$ cat src/rtl/bus_pkg.sv
// Shared definitions for the two-master bus arbiter: FSM state encoding,
// funct3-style access size codes and the word returned on a slave timeout.
package bus_pkg;

   typedef enum logic {
      ST_IDLE = 1'b0,
      ST_WAIT = 1'b1
   } state_t;

   localparam logic [2:0] SEL_B  = 3'b000;
   localparam logic [2:0] SEL_H  = 3'b001;
   localparam logic [2:0] SEL_W  = 3'b010;
   localparam logic [2:0] SEL_BU = 3'b100;
   localparam logic [2:0] SEL_HU = 3'b101;

   localparam logic [31:0] ERR_WORD = 32'hDEADBEEF;

endpackage

$ cat src/rtl/bus_arb_slot.sv
// One-entry request buffer for a single master port. The req_* outputs
// show the stored request once the slot is occupied, and the incoming
// request while it is empty, so the arbiter can issue a request in the
// very cycle it is accepted.
module bus_arb_slot #(
   parameter int AW = 32,
   parameter int DW = 32
) (
   input  logic          clk,
   input  logic          rst,
   input  logic          exec,
   input  logic [AW-1:0] addr,
   input  logic [DW-1:0] data,
   input  logic [2:0]    sel,
   input  logic          we,
   input  logic          clear,
   output logic          busy,
   output logic          valid,
   output logic [AW-1:0] req_addr,
   output logic [DW-1:0] req_data,
   output logic [2:0]    req_sel,
   output logic          req_we
);

   logic          pend;
   logic          accept;
   logic [AW-1:0] addr_q;
   logic [DW-1:0] data_q;
   logic [2:0]    sel_q;
   logic          we_q;

   // A strobe while the slot is full is dropped without touching anything
   assign accept = exec && !pend;

   // Occupancy flag: set on acceptance, dropped when the arbiter retires the request
   always_ff @(posedge clk) begin
      if (rst)
         pend <= 1'b0;
      else if (clear)
         pend <= 1'b0;
      else if (accept)
         pend <= 1'b1;
   end

   // Request fields are captured only when the slot takes a new request
   always_ff @(posedge clk) begin
      if (accept) begin
         addr_q <= addr;
         data_q <= data;
         sel_q  <= sel;
         we_q   <= we;
      end
   end

   assign busy     = pend;
   assign valid    = pend || exec;
   assign req_addr = pend ? addr_q : addr;
   assign req_data = pend ? data_q : data;
   assign req_sel  = pend ? sel_q  : sel;
   assign req_we   = pend ? we_q   : we;

endmodule

$ cat src/rtl/bus_arb.sv
// Two-master, one-slave round-robin bus arbiter (m0 = fetch, m1 = load/store).
// One transaction is outstanding at the slave at a time. Optional slave
// timeout with per-master error pulse: define BUS_ARB_TIMEOUT_EN.
module bus_arb
   import bus_pkg::*;
#(
   parameter int AW      = 32,
   parameter int DW      = 32,
   parameter int TIMEOUT = 64
) (
   input  logic          i_clk,
   input  logic          i_reset,
   input  logic          i_m0_exec,
   input  logic [AW-1:0] i_m0_addr,
   input  logic [DW-1:0] i_m0_data,
   input  logic [2:0]    i_m0_sel,
   input  logic          i_m0_we,
   input  logic          i_m1_exec,
   input  logic [AW-1:0] i_m1_addr,
   input  logic [DW-1:0] i_m1_data,
   input  logic [2:0]    i_m1_sel,
   input  logic          i_m1_we,
   output logic [DW-1:0] o_m0_data,
   output logic [DW-1:0] o_m1_data,
   output logic          o_m0_fin,
   output logic          o_m1_fin,
   output logic          o_m0_busy,
   output logic          o_m1_busy,
`ifdef BUS_ARB_TIMEOUT_EN
   output logic          o_m0_err,
   output logic          o_m1_err,
`endif
   output logic          o_s_exec,
   output logic [AW-1:0] o_s_addr,
   output logic [DW-1:0] o_s_data,
   output logic [2:0]    o_s_sel,
   output logic          o_s_we,
   input  logic [DW-1:0] i_s_data,
   input  logic          i_s_fin,
   input  logic          i_s_busy
);

   logic          valid0, valid1;
   logic [AW-1:0] r0_addr, r1_addr;
   logic [DW-1:0] r0_data, r1_data;
   logic [2:0]    r0_sel, r1_sel;
   logic          r0_we, r1_we;
   state_t        state;
   logic          last;
   logic          gnt;
   logic          pick;
   logic          done;
   logic          to_hit;
   logic [DW-1:0] fin_data;

   if (TIMEOUT < 1) begin : g_bad_timeout
      $error("bus_arb: TIMEOUT must be at least 1");
   end

   bus_arb_slot #(.AW(AW), .DW(DW)) u_slot0 (
      .clk(i_clk), .rst(i_reset), .exec(i_m0_exec), .addr(i_m0_addr),
      .data(i_m0_data), .sel(i_m0_sel), .we(i_m0_we), .clear(done && !gnt),
      .busy(o_m0_busy), .valid(valid0), .req_addr(r0_addr),
      .req_data(r0_data), .req_sel(r0_sel), .req_we(r0_we)
   );

   bus_arb_slot #(.AW(AW), .DW(DW)) u_slot1 (
      .clk(i_clk), .rst(i_reset), .exec(i_m1_exec), .addr(i_m1_addr),
      .data(i_m1_data), .sel(i_m1_sel), .we(i_m1_we), .clear(done && gnt),
      .busy(o_m1_busy), .valid(valid1), .req_addr(r1_addr),
      .req_data(r1_data), .req_sel(r1_sel), .req_we(r1_we)
   );

   // Round-robin choice: a lone requester wins outright, contention goes to the master not served last
   always_comb begin
      pick = 1'b0;
      if (valid0 && valid1)
         pick = !last;
      else if (valid1)
         pick = 1'b1;
   end

`ifdef BUS_ARB_TIMEOUT_EN
   localparam int CW = $clog2(TIMEOUT + 1);
   logic [CW-1:0] cnt;

   // A real slave fin in the timeout cycle takes priority over the error
   assign to_hit = (state == ST_WAIT) && (cnt == CW'(TIMEOUT)) && !i_s_fin;

   // Cycles spent waiting on the slave; held at zero while idle so it starts clean at each exec
   always_ff @(posedge i_clk) begin
      if (i_reset || state == ST_IDLE)
         cnt <= '0;
      else if (!to_hit)
         cnt <= cnt + 1'b1;
   end
`else
   assign to_hit = 1'b0;
`endif

   // The outstanding transaction retires on slave fin (or timeout); fins seen in IDLE are ignored
   assign done     = (state == ST_WAIT) && (i_s_fin || to_hit);
   assign fin_data = to_hit ? DW'(ERR_WORD) : i_s_data;

   // Arbiter FSM: issue one granted request to the slave, then route its completion back
   always_ff @(posedge i_clk) begin
      if (i_reset) begin
         state     <= ST_IDLE;
         last      <= 1'b1;
         gnt       <= 1'b0;
         o_s_exec  <= 1'b0;
         o_s_addr  <= '0;
         o_s_data  <= '0;
         o_s_sel   <= '0;
         o_s_we    <= 1'b0;
         o_m0_fin  <= 1'b0;
         o_m1_fin  <= 1'b0;
         o_m0_data <= '0;
         o_m1_data <= '0;
`ifdef BUS_ARB_TIMEOUT_EN
         o_m0_err  <= 1'b0;
         o_m1_err  <= 1'b0;
`endif
      end else begin
         o_s_exec <= 1'b0;
         o_m0_fin <= 1'b0;
         o_m1_fin <= 1'b0;
`ifdef BUS_ARB_TIMEOUT_EN
         o_m0_err <= 1'b0;
         o_m1_err <= 1'b0;
`endif
         case (state)
            ST_IDLE: begin
               if ((valid0 || valid1) && !i_s_busy) begin
                  o_s_exec <= 1'b1;
                  o_s_addr <= pick ? r1_addr : r0_addr;
                  o_s_data <= pick ? r1_data : r0_data;
                  o_s_sel  <= pick ? r1_sel  : r0_sel;
                  o_s_we   <= pick ? r1_we   : r0_we;
                  last     <= pick;
                  gnt      <= pick;
                  state    <= ST_WAIT;
               end
            end
            ST_WAIT: begin
               if (done) begin
                  if (gnt) begin
                     o_m1_fin  <= 1'b1;
                     o_m1_data <= fin_data;
                  end else begin
                     o_m0_fin  <= 1'b1;
                     o_m0_data <= fin_data;
                  end
`ifdef BUS_ARB_TIMEOUT_EN
                  o_m0_err <= to_hit && !gnt;
                  o_m1_err <= to_hit && gnt;
`endif
                  state <= ST_IDLE;
               end
            end
            default: state <= ST_IDLE;
         endcase
      end
   end

endmodule
$ cat config.mk
export PLATFORM = ihp-sg13g2
export DESIGN_NAME = bus_arb
export DESIGN_NICKNAME = d
export VERILOG_FILES = /design/src/rtl/bus_pkg.sv /design/src/rtl/bus_arb_slot.sv /design/src/rtl/bus_arb.sv
export SDC_FILE = /design/constraint.sdc
export NUM_CORES = 1
export LEC_CHECK = 0
export ABC_AREA = 1
export BUFFER_PORTS_ARGS = -buffer_cell sg13g2_buf_2
export CAP_MARGIN = 20
export CORE_MARGIN = 20
export CORE_UTILIZATION = 30
export DETAILED_ROUTE_END_ITERATION = 10
export GPL_TIMING_DRIVEN = 1
export PLACE_DENSITY = 0.6
export SKIP_CTS_REPAIR_TIMING = 1
export SYNTH_ARGS = -nofsm -noshare
export SYNTH_HDL_FRONTEND = slang
export SYNTH_SLANG_ARGS = --single-unit
export TNS_END_PERCENT = 10
$ cat constraint.sdc
create_clock -name i_clk -period 1.2 [get_ports i_clk]
set_input_delay 0.3 -clock i_clk [delete_from_list [all_inputs] [get_ports i_clk]]
set_output_delay 0.3 -clock i_clk [all_outputs]
set_load 0.01 [all_outputs]
## Word level (Yosys, flattened, before mapping)

Cells that the tools add are included.

| storage, ports and cells | value |
|---|---|
| flip-flop bits (word level) | 276 |
| input bits | 174 |
| output and inout bits | 137 |
| logic and storage cells | 66 |

| cells by class | value |
|---|---|
| multiplexer cells | 19 |
| bitwise operators | 3 |
| reductions and logical operators | 22 |

Operator list:

| cell | count |
|---|---|
| 32-bit 2-to-1 mux | 6 |
| 1-bit 2-to-1 mux | 9 |
| 3-bit 2-to-1 mux | 3 |
| 1-bit logical AND | 7 |
| 3-bit AND reduction | 2 |
| 2-bit OR reduction | 3 |
| 1-bit zero test | 5 |
| 1-bit logical OR | 3 |
| 1-bit NOT | 3 |
| 3-bit OR reduction | 1 |
| 1-bit case mux with 2 select lines | 1 |
| 2-bit AND reduction | 1 |

## Logic depth before layout (Yosys ltp)

Gate-level depths: netlist (run 1).

| depth | value |
|---|---|
| word-level depth | 5 |
| depth in mapped cells | 10 |
| depth with buffers taken out | 7 |

## Hierarchy

A second synthesis (run 1) with hierarchy kept.

| second synthesis, totals | value |
|---|---|
| cell total of the unflattened synthesis | 1944 |
| area, all modules | 27310.3 sq um |

By module, submodules not included:

| module | times used | cells each | area an instance (sq um) |
|---|---|---|---|
| bus_arb_slot | 2 | 521 | 6862.1 |
| bus_arb | 1 | 902 | 13586.2 |

## Worst setup path after synthesis (run 1)

No wires, ideal clock.

| timing | value |
|---|---|
| path kind | input -> register |
| start | input i_m0_exec |
| end | register o_s_addr[20] |
| arrival | 891 ps |
| slack | 191 ps |
| cell stages on the path | 10 |
| path buffers | 3 |
| cells stage by stage | nor2_2 nor2b_1 nor2b_2 buf_8 inv_8 buf_16 buf_8 nand2_1 nor2b_2 nor2_2 |

| between the ends | value |
|---|---|
| longest elaborated chain between the ends | 4 |
| elaborated cells between the ends (all ways) | 7 |
| those cells by class | mux (2); reduce/logical (5) |

RTL lines:

| element | line | RTL |
|---|---|---|
| start: declaration | bus_arb.sv:13 | `input logic i_m0_exec,` |
| 1-bit logical OR * | bus_arb_slot.sv:56 | `assign valid = pend \|\| exec;` |
| 1-bit logical AND or 1-bit logical OR (tied branches) | bus_arb.sv:77, bus_arb.sv:134 |  |
| 1-bit 2-to-1 mux or 1-bit logical AND (tied branches) | bus_arb.sv:77, bus_arb.sv:134 |  |
| 32-bit 2-to-1 mux or 2-bit AND reduction (tied branches) | n/a |  |
| end signal: assignment | bus_arb.sv:136 | `o_s_addr <= pick ? r1_addr : r0_addr;` |
| end: declaration | bus_arb.sv:34 | `output logic [AW-1:0] o_s_addr,` |

Every way passes the cells marked *; elsewhere a longest branch is shown, timed or not.
A chain may end at the register's enable or synchronous reset.

## Worst setup path in the final report (run 1)

| timing | value |
|---|---|
| start | register u_slot1.pend, in the netlist u_slot1.busy |
| end | register o_s_data[22] |

| between the ends | value |
|---|---|
| longest elaborated chain between the ends | 4 |
| elaborated cells between the ends (all ways) | 9 |
| those cells by class | mux (4); reduce/logical (5) |

RTL lines:

| element | line | RTL |
|---|---|---|
| start: declaration | bus_arb_slot.sv:25 | `logic pend;` |
| start signal: assignment | bus_arb_slot.sv:38 | `pend <= 1'b0;` |
| start signal: assignment | bus_arb_slot.sv:40 | `pend <= 1'b0;` |
| start signal: assignment | bus_arb_slot.sv:42 | `pend <= 1'b1;` |
| 1-bit logical OR | bus_arb_slot.sv:56 |  |
| 1-bit 2-to-1 mux (tied with other cells) | bus_arb.sv:79 | `else if (valid1)` |
| 1-bit 2-to-1 mux or 1-bit logical AND (tied branches) | bus_arb.sv:77, bus_arb.sv:134 |  |
| 32-bit 2-to-1 mux or 2-bit AND reduction (tied branches) | n/a |  |
| end signal: assignment | bus_arb.sv:137 | `o_s_data <= pick ? r1_data : r0_data;` |
| end: declaration | bus_arb.sv:35 | `output logic [DW-1:0] o_s_data,` |

Parallel ways exist; a longest one is shown, timed or not.

==> results of run 1 <==
kinds of logic after synthesis:
logic type	count (synthesis)
and+or+nand+nor	838
other	1
DFF	276
buffers and inverters	320
AOI/OAI and AO/OA	338
through the flow:
stage	hold WS [ns]	TNS, ns	std cells	power [mW]
final	0.196	0	2507	25.7
after global routing	0.154	-0.0270	2507	26.6
after CTS	0.144	-0.117	2505	25.9
after detailed placement	0.282	-4.38	2455	16.9
after global placement	0.277	-1.08	2452	16.8
after floorplan	0.268	0	2048	15.6
critical path: stages (launching register included):
cell      delay (ns)
dfrbpq_2        0.21
nor2_2          0.05
nand2_2         0.04
nand2_2         0.06
nor2_2          0.13
buf_8           0.12
buf_1           0.07
buf_1           0.09
nand2_1         0.07
nor2b_1         0.11
nor2_1          0.05
sequential cells by signal (all words and copies together) (netlist names):
name,flops
o_m1_fin,1
u_slot0.data_q,32
o_s_sel,3
u_slot1.data_q,32
o_m0_data,32
o_s_we,1
o_s_data,32
gnt,1
state,1
last,1
u_slot1.we_q,1
u_slot1.addr_q,32
o_s_exec,1
u_slot0.we_q,1
u_slot1.sel_q,3
u_slot1.busy,1
o_s_addr,32
u_slot0.sel_q,3
o_m1_data,32
o_m0_fin,1
u_slot0.busy,1
u_slot0.addr_q,32
area by class of cell:
class	instances	area share [%]
sequential	276	40.0
multi-input combinational	1176	28.0
timing repair buffer	522	16.1
clock buffer	49	6.57
tie	276	5.92
inverter	207	3.37
clock inverter	1	0.0322
power by group through the flow:
stage               combinational [mW]  sequential, mW  clock (mW)
global route                      3.34            13.9        9.42
CTS                               2.99            13.8        9.08
detailed placement                2.97            13.9           0
global placement                  2.93            13.9           0
floorplan                         1.72            13.9           0
finish                            2.96            13.8        8.91
layout by cell type (no fill, tap or decap), drive strengths merged:
master and instances:
buf 571, inv 208, nor2b 70, nand2 620, a21oi 2, tiehi 276, o21ai 336, nor2 76
nand3 2, dfrbpq 276, nand2b 70
per-layer routing:
layer   routed length [um]  share of wire [%]  GRT usage, %  up-vias
Metal5                   0                  0             0        -
Metal4                 544               0.90             0        0
Metal3               28500                 47          12.4       72
Metal2               31500                 52          16.4     5486
Metal1                   -                  -             -     6849
how the worst max path moves through the flow:
stage | endpoint | slack, ns | cells after the start | start
3_5_place_dp | o_s_data[13]$_SDFFE_PP0P_ | -0.16 | 11 | i_m0_exec
2_1_floorplan | o_s_addr[20]$_SDFFE_PP0P_ | 0.19 | 10 | i_m0_exec
6_report | o_s_data[22]$_SDFFE_PP0P_ | 0.09 | 10 | u_slot1.busy$_SDFFE_PP0P_
5_1_grt | o_s_data[26]$_SDFFE_PP0P_ | -0.01 | 11 | u_slot1.busy$_SDFFE_PP0P_
3_3_place_gp | o_s_addr[24]$_SDFFE_PP0P_ | -0.07 | 10 | i_m0_exec
4_1_cts | o_s_data[13]$_SDFFE_PP0P_ | -0.03 | 10 | u_slot1.busy$_SDFFE_PP0P_
==> flow_summary.ini, run 1 <==
[status]
run_status = finished, final reports clean

[detailed_routing]
detail-route-antenna-nets = 0
num_vias = 12400
routed_wl_um = 60600
drc_errors = 0
drt-pass1-iter-count = 4
drt-wirelength-per-cell_um = 24.2
first_iter_violations = 471
vias_per_cell = 4.95

[power_and_ir_drop]
comb_power_share_pct = 11.5
irDropWorstVdd_mv = 23.4
static-leakage-power_nw = 3290
p_clk_share_pct = 34.7
power_frac_seq_pct = 53.8
sw_frac_of_total_pct = 18.8
power.density_cell_area_nw_per_um2 = 759
switchingPower_mw = 4.84
internal_power_mw = 20.9

[placed_design]
placed_area_um2 = 31600
dp.final_hpwl_um = 49300
gp_congestion = 0.569
dpl_worst_slack_ns = -0.158
place.port_buffers = 310

[cts]
tritoncts = built
cts.htree.levels = 3
tritoncts_num_sinks = 276
path_clk_slew_ns = 0.02
clock_tree.root_cell = buf_16
clk_latency_ns = 0.27
total_cts_buffers = 44
number_of_buffers_between_clock_root_and_the_deepest_sink = 3

[min_path]
worst_hold_stages = 2
worstHoldEndpoint = gnt$_SDFFE_PP0P_
holdCritPathClass = in2reg
min_from = i_reset

[grt]
overflow_left_after_global_routing = 0
grt_first_pass_wirelength_um = 90600
grt_start_max_net_pins = 9
initial_antenna_violation_count = 1
grt_pass1_vias = 13200
grt.total_usage_pct = 7.10

[layout]
seq_area_um2 = 13500
post-route-util_pct = 40.5
layout-area-overhead-vs-synth_pct = 32.9
multiInputGateArea_um2 = 9490
diodes = 0
final.fill_count = 5351
finish.instance_area_um2 = 33800
fin_nets = 2677
drive_gt1_share_pct = 20.5

[timing]
achievable-frequency_mhz = 898
final_hold_violation_count = 0
setup_ws_ns = 0.0862
slew_violations = 0
fin_crit_sh_pct = 92.8
grt_setup_unrepaired = true
rel_slew_slack_pct = 89.2
fin_crit_ns = 1.11
pins_over_their_fanout_limit = 0
clock_skew_ns = 0.00641
setup_violations = 0
tightestPinTransition_ns = 0.271

[yosys]
netlist.top_cell.by_area = dfrbpq_1
yosys_warnings = 1
synthTopCellsByArea = dfrbpq_1 (53%), nand2_1 (17%), o21ai_1 (12%)
synth_compound_gate_area_share_pct = 12.0
postSynthAreaPerCell_um2 = 14.4
yosys-mux-area-fraction_pct = 0
flops_latches_synth = 276
synth_most_common_cell = nand2_1
netlist_area_um2 = 25500
post_synth_xor_area_fraction_pct = 0
synth_top_area_share_pct = 53.1
synthesis.instances = 1773
post_synth_and_or_nand_nor_area_fraction_pct = 25.2
number_of_distinct_library_cell_variants_in_the_gate_level_netlist_after_synthesis = 20
synth_seq_area_share_pct = 53.1
main_combinational_cell_family_by_area_after_synthesis = simple AND/OR/NAND/NOR gates
synth_top_cells_by_count = nand2_1 (607), o21ai_1 (336), dfrbpq_1 (276)
yosys_most_used_dff = dfrbpq_1

[setup_path]
r2r.worst_path.cells = 10
reg2reg_from = u_slot1.busy$_SDFFE_PP0P_
worstSetupStartpointType = flip-flop
worst_ep_required_time_ns = 1.35
critPathCaptureType = flip-flop
crit-reg2reg-capture = o_s_data[22]$_SDFFE_PP0P_
critPathArrivalTime_ns = 1.27
critPathMaxFanout = 5
rrSetupSlack_ns = 0.09
worst-setup-path-type = reg2reg

[die]
die_w_um = 331
initial_utilization_pct = 30.5
dieHeight_um = 331
well_tap_count = 0
fp.coreArea_um2 = 83600
floorplan.die_area_um2 = 110000
core.rowCount = 76
io_pins = 311

[flow_run]
max_cap_violation_count = 0
Note: power is estimated with default switching activity, not from simulation.
==> run 2, diff against run 1 <==
--- a/config.mk
+++ b/config.mk
@@ -9,10 +9,11 @@
 export BUFFER_PORTS_ARGS = -buffer_cell sg13g2_buf_2
 export CAP_MARGIN = 20
 export CORE_MARGIN = 20
-export CORE_UTILIZATION = 30
+export CORE_UTILIZATION = 50
 export DETAILED_ROUTE_END_ITERATION = 10
 export GPL_TIMING_DRIVEN = 1
-export PLACE_DENSITY = 0.6
+export PLACE_DENSITY = 0.86
+export RECOVER_POWER = 50
 export SKIP_CTS_REPAIR_TIMING = 1
 export SYNTH_ARGS = -nofsm -noshare
 export SYNTH_HDL_FRONTEND = slang
==> flow_summary.ini, run 2 (same netlist as run 1, synthesis figures left out) <==
[cts]
total_cts_buffers = 44
clk_latency_ns = 0.30
clock_tree.root_cell = buf_8
cts.htree.levels = 3
number_of_buffers_between_clock_root_and_the_deepest_sink = 3
tritoncts_num_sinks = 276
tritoncts = built
path_clk_slew_ns = 0.03

[detailed_routing]
drc_errors = 0
routed_wl_um = 59700
vias_per_cell = 5.21
num_vias = 13000
drt-pass1-iter-count = 5
detail-route-antenna-nets = 0
drt-wirelength-per-cell_um = 23.8
first_iter_violations = 732

[flow_run]
max_cap_violation_count = 0

[grt]
overflow_left_after_global_routing = 0
grt_start_max_net_pins = 9
initial_antenna_violation_count = 0
grt_pass1_vias = 13000
grt_first_pass_wirelength_um = 89900
grt.total_usage_pct = 10.9

[die]
core.rowCount = 58
dieHeight_um = 266
well_tap_count = 0
die_w_um = 266
floorplan.die_area_um2 = 70600
io_pins = 311
initial_utilization_pct = 51.6
fp.coreArea_um2 = 49400

[status]
run_status = finished, final reports clean

[timing]
fin_crit_ns = 1.11
tightestPinTransition_ns = 0.286
final_hold_violation_count = 0
fin_crit_sh_pct = 92.7
slew_violations = 0
achievable-frequency_mhz = 899
pins_over_their_fanout_limit = 0
setup_violations = 0
clock_skew_ns = 0.00471
rel_slew_slack_pct = 88.6

[power_and_ir_drop]
power_mw = 25.0
static-leakage-power_nw = 1230
irDropWorstVdd_mv = 22.5
power.density_cell_area_nw_per_um2 = 747

[setup_path]
crit-reg2reg-capture = o_s_addr[13]$_SDFFE_PP0P_
worst_ep_required_time_ns = 1.38
reg2reg_from = u_slot1.busy$_SDFFE_PP0P_
path_cells = buf_1, buf_8, buf_1, nand2_1, o21ai_1, nand2_2, nand2_1, nor2b_1, nor2_1
critPathCaptureType = flip-flop
worst-path-buf-inv = 3
worstSetupStartpointType = flip-flop
critPathMaxFanout = 8
cpPeakStageDelay_ns = 0.21
r2r.worst_path.cells = 9
critPathArrivalTime_ns = 1.29
rrSetupSlack_ns = 0.09
crit_path_top_delay_cell = dfrbpq_2
worst-setup-path-type = reg2reg
critPathTopFamily = buffers and inverters

[layout]
finish.instance_area_um2 = 33500
post-route-util_pct = 67.9
fin_nets = 2674
final.fill_count = 2374
diodes = 0
most-common-layout-cells = nand2_1 (607), buf_2 (343), o21ai_1 (336), tiehi (276), dfrbpq_1 (274)
drive_gt1_share_pct = 19.3
layout_commonest_cell = nand2_1
layout-area-overhead-vs-synth_pct = 31.7

[min_path]
holdCritPathClass = in2reg
worstHoldEndpoint = o_s_exec$_SDFF_PP0_
worst_hold_stages = 2
min_from = i_reset

[placed_design]
placed_area_um2 = 31400
dp.final_hpwl_um = 47100
place.port_buffers = 310
gp_congestion = 0.558
## run 2: metrics by stage
step,instances,TNS [ns],setup slack [ns],hold slack (ns)
floorplan,2048,0,0.191,0.268
global placement,2450,-1.19,-0.0393,0.276
detailed placement,2451,-7.70,-0.259,0.280
CTS,2501,-7.23,-0.250,0.110
global route,2504,-0.000312,-0.000312,0.114
finish,2504,0,0.0875,0.139
## run 2: worst reg2reg max path: cells and delay by family, from the launching register on
family / cells / stage delay [ns]
buffers and inverters: 3 / 0.41
flip-flops: 1 / 0.21
AO/OA/AOI/OAI: 1 / 0.07
AND/OR/NAND/NOR: 5 / 0.31
## run 2: worst max path at each step
stage                              startpoint                   endpoint  slack, ns  depth (start not counted)
finish              u_slot1.busy$_SDFFE_PP0P_  o_s_addr[13]$_SDFFE_PP0P_       0.09                          9
global route        u_slot1.busy$_SDFFE_PP0P_  o_s_data[10]$_SDFFE_PP0P_    -0.0003                          9
CTS                 u_slot1.busy$_SDFFE_PP0P_   o_s_addr[2]$_SDFFE_PP0P_      -0.25                         11
detailed placement                  i_m0_exec   o_s_addr[2]$_SDFFE_PP0P_      -0.26                         12
global placement                    i_m1_exec  o_s_data[24]$_SDFFE_PP0P_      -0.04                         11
floorplan                           i_m0_exec  o_s_addr[20]$_SDFFE_PP0P_       0.19                         10
## run 2: final cells by class
type | count | area [um2] | share of cell area (%)
clock buffers | 49 | 2030 | 6.04
clock inverters | 1 | 10.9 | 0.0325
tie cells | 276 | 2000 | 5.97
multi-input cells | 1176 | 9480 | 28.3
flip-flops and latches | 276 | 13500 | 40.3
inverters | 207 | 1140 | 3.40
repair buffers | 519 | 5350 | 15.9
## run 2: per-layer routing
layer | GRT usage (%) | vias up | share of wire, % | wire, um
Metal3 | 16.6 | 340 | 42 | 25200
Metal5 | 0 | - | 0.015 | 9
Metal4 | 0.258 | 2 | 3.1 | 1840
Metal2 | 27.8 | 5846 | 55 | 32600
Metal1 | - | 6847 | - | -
## run 2: report_power, final
group | internal, mW | switching, mW
clock network | 5.38 | 2.83
logic | 1.36 | 1.62
registers | 13.5 | 0.312
total | 20.3 | 4.76
==> run 3, diff against run 2 <==
--- a/config.mk
+++ b/config.mk
@@ -8,14 +8,15 @@
 export ABC_AREA = 1
 export BUFFER_PORTS_ARGS = -buffer_cell sg13g2_buf_2
 export CAP_MARGIN = 20
-export CORE_MARGIN = 20
 export CORE_UTILIZATION = 50
 export DETAILED_ROUTE_END_ITERATION = 10
+export GPL_ROUTABILITY_DRIVEN = 0
 export GPL_TIMING_DRIVEN = 1
-export PLACE_DENSITY = 0.86
+export PLACE_DENSITY = 0.85
 export RECOVER_POWER = 50
 export SKIP_CTS_REPAIR_TIMING = 1
 export SYNTH_ARGS = -nofsm -noshare
 export SYNTH_HDL_FRONTEND = slang
+export SYNTH_HIERARCHICAL = 1
 export SYNTH_SLANG_ARGS = --single-unit
 export TNS_END_PERCENT = 10
==> flow_summary.ini, run 3 <==
[cts]
clk_latency_ns = 0.31
total_cts_buffers = 44
tritoncts = built
clock_tree.root_cell = buf_8
path_clk_slew_ns = 0.03
cts.htree.levels = 3
number_of_buffers_between_clock_root_and_the_deepest_sink = 3
tritoncts_num_sinks = 276

[timing]
tightestPinTransition_ns = 0.204
pins_over_their_fanout_limit = 0
achievable-frequency_mhz = 886
setup_violations = 0
setup_ws_ns = 0.0715
fin_crit_ns = 1.13
rel_slew_slack_pct = 91.9
hold_slack_ns = 0.175
slew_violations = 0
final_hold_violation_count = 0
fin_crit_sh_pct = 94.0
setup_total_negative_slack_ns = 0
clock_skew_ns = 0.0105

[yosys]
netlist.top_cell.by_area = dfrbpq_1
synth_seq_area_share_pct = 49.5
synthesis.instances = 1944
synth_most_common_cell = nand2_1
flops_latches_synth = 276
yosys_warnings = 5
synth_top_cells_by_count = nand2_1 (605), dfrbpq_1 (276), inv_1 (207), nand3_1 (207), o21ai_1 (200)
netlist_area_um2 = 27300
synthTopCellsByArea = dfrbpq_1 (50%), nand2_1 (16%), nand3_1 (6.9%)
number_of_distinct_library_cell_variants_in_the_gate_level_netlist_after_synthesis = 23
yosys_most_used_dff = dfrbpq_1
synth_top_area_share_pct = 49.5
postSynthAreaPerCell_um2 = 14.0

[die]
fp.coreArea_um2 = 53800
well_tap_count = 0
io_pins = 311
initial_utilization_pct = 50.8
dieHeight_um = 269
die_w_um = 269
core.rowCount = 61
floorplan.die_area_um2 = 72200

[min_path]
holdCritPathClass = in2reg

[detailed_routing]
drc_errors = 0
vias_per_cell = 5.34
detail-route-antenna-nets = 0
drt-pass1-iter-count = 5
drt-wirelength-per-cell_um = 24.0
routed_wl_um = 64500
first_iter_violations = 916
num_vias = 14400

[placed_design]
dp.final_hpwl_um = 52600
dpl_worst_slack_ns = -0.116
place.port_buffers = 310

[layout]
drive_gt1_share_pct = 13.7
layout_commonest_cell = nand2_1
layout-area-overhead-vs-synth_pct = 27.7
post-route-util_pct = 64.8
most-common-layout-cells = nand2_1 (596), buf_1 (308), tiehi (276), dfrbpq_1 (274)
final.fill_count = 2819
diodes = 0
fin_nets = 2862

[setup_path]
critPathArrivalTime_ns = 1.31
critPathCaptureType = flip-flop
critPathMaxFanout = 8
worstSetupStartpointType = flip-flop
worst_ep_required_time_ns = 1.39
worst-setup-path-type = reg2reg

[grt]
grt_first_pass_wirelength_um = 97500
grt.total_usage_pct = 11.4
initial_antenna_violation_count = 0
overflow_left_after_global_routing = 0
grt_start_max_net_pins = 9
grt_pass1_vias = 14000

[power_and_ir_drop]
power_mw = 25.2
static-leakage-power_nw = 1390
power.density_cell_area_nw_per_um2 = 723
irDropWorstVdd_mv = 22.5

[flow_run]
max_cap_violation_count = 0

[status]
run_status = finished, final reports clean
-- run 3: through the flow --
stage | std cells | instance area [um2]
global placement | 2642 | 32900
CTS | 2692 | 35000
detailed placement | 2642 | 32900
finish | 2692 | 34900
global route | 2692 | 34900
floorplan | 2217 | 29500
-- run 3: cells by family (layout without fill, tap and decap cells) --
family	Yosys count	count (layout)	share of synthesized area, %
simple gates	1042	1042	30.5
buf+inv	357	832	11.1
other cells	3	276	0.0797
flops	276	276	49.5
compound gates	266	266	8.86
-- run 3: path summary, 6_finish.rpt --
check | from | end | slack [ns] | depth (start not counted)
min | i_m0_addr[23] | u_slot0/addr_q[23]$_DFFE_PP_ | 0.18 | 3
max | u_slot1/busy$_SDFFE_PP0P_ | o_s_data[10]$_SDFFE_PP0P_ | 0.07 | 10
max reg2reg | u_slot1/busy$_SDFFE_PP0P_ | o_s_data[10]$_SDFFE_PP0P_ | 0.07 | 10
min reg2reg | o_m0_data[23]$_SDFFE_PP0P_ | o_m0_data[23]$_SDFFE_PP0P_ | 0.28 | 2
-- run 3: cell type report --
type | count | area (um2) | share of cell area (%)
Clock buffer | 49 | 2030 | 5.81
Clock inverter | 1 | 10.9 | 0.0312
Timing Repair Buffer | 572 | 5370 | 15.4
Tie cell | 276 | 2000 | 5.74
Sequential cell | 276 | 13500 | 38.8
Multi-Input combinational cell | 1308 | 10800 | 30.9
Inverter | 210 | 1160 | 3.33
-- run 3: where the power goes --
group	total [mW]	switching (mW)	internal, mW
Clock	8.18	2.80	5.38
Sequential	13.9	0.311	13.6
Combinational	3.18	1.80	1.37
Total	25.2	4.91	20.3
-- run 3: per-layer routing --
layer	track usage (%)	vias to the layer above	routed length [um]
Metal3	17.0	406	26800
Metal1	-	7508	-
Metal5	0	-	30
Metal4	0.190	6	2560
Metal2	29.9	6449	35100
-- run 3: critical path, stage by stage, from the launching register on --
cell      delay (ns)
dfrbpq_2        0.22
nor2_2          0.05
inv_2           0.06
nor2_2          0.06
nor3_2          0.15
buf_8           0.15
buf_8           0.09
buf_16          0.07
nand2_1         0.04
nor2b_1         0.07
nor2_1          0.05
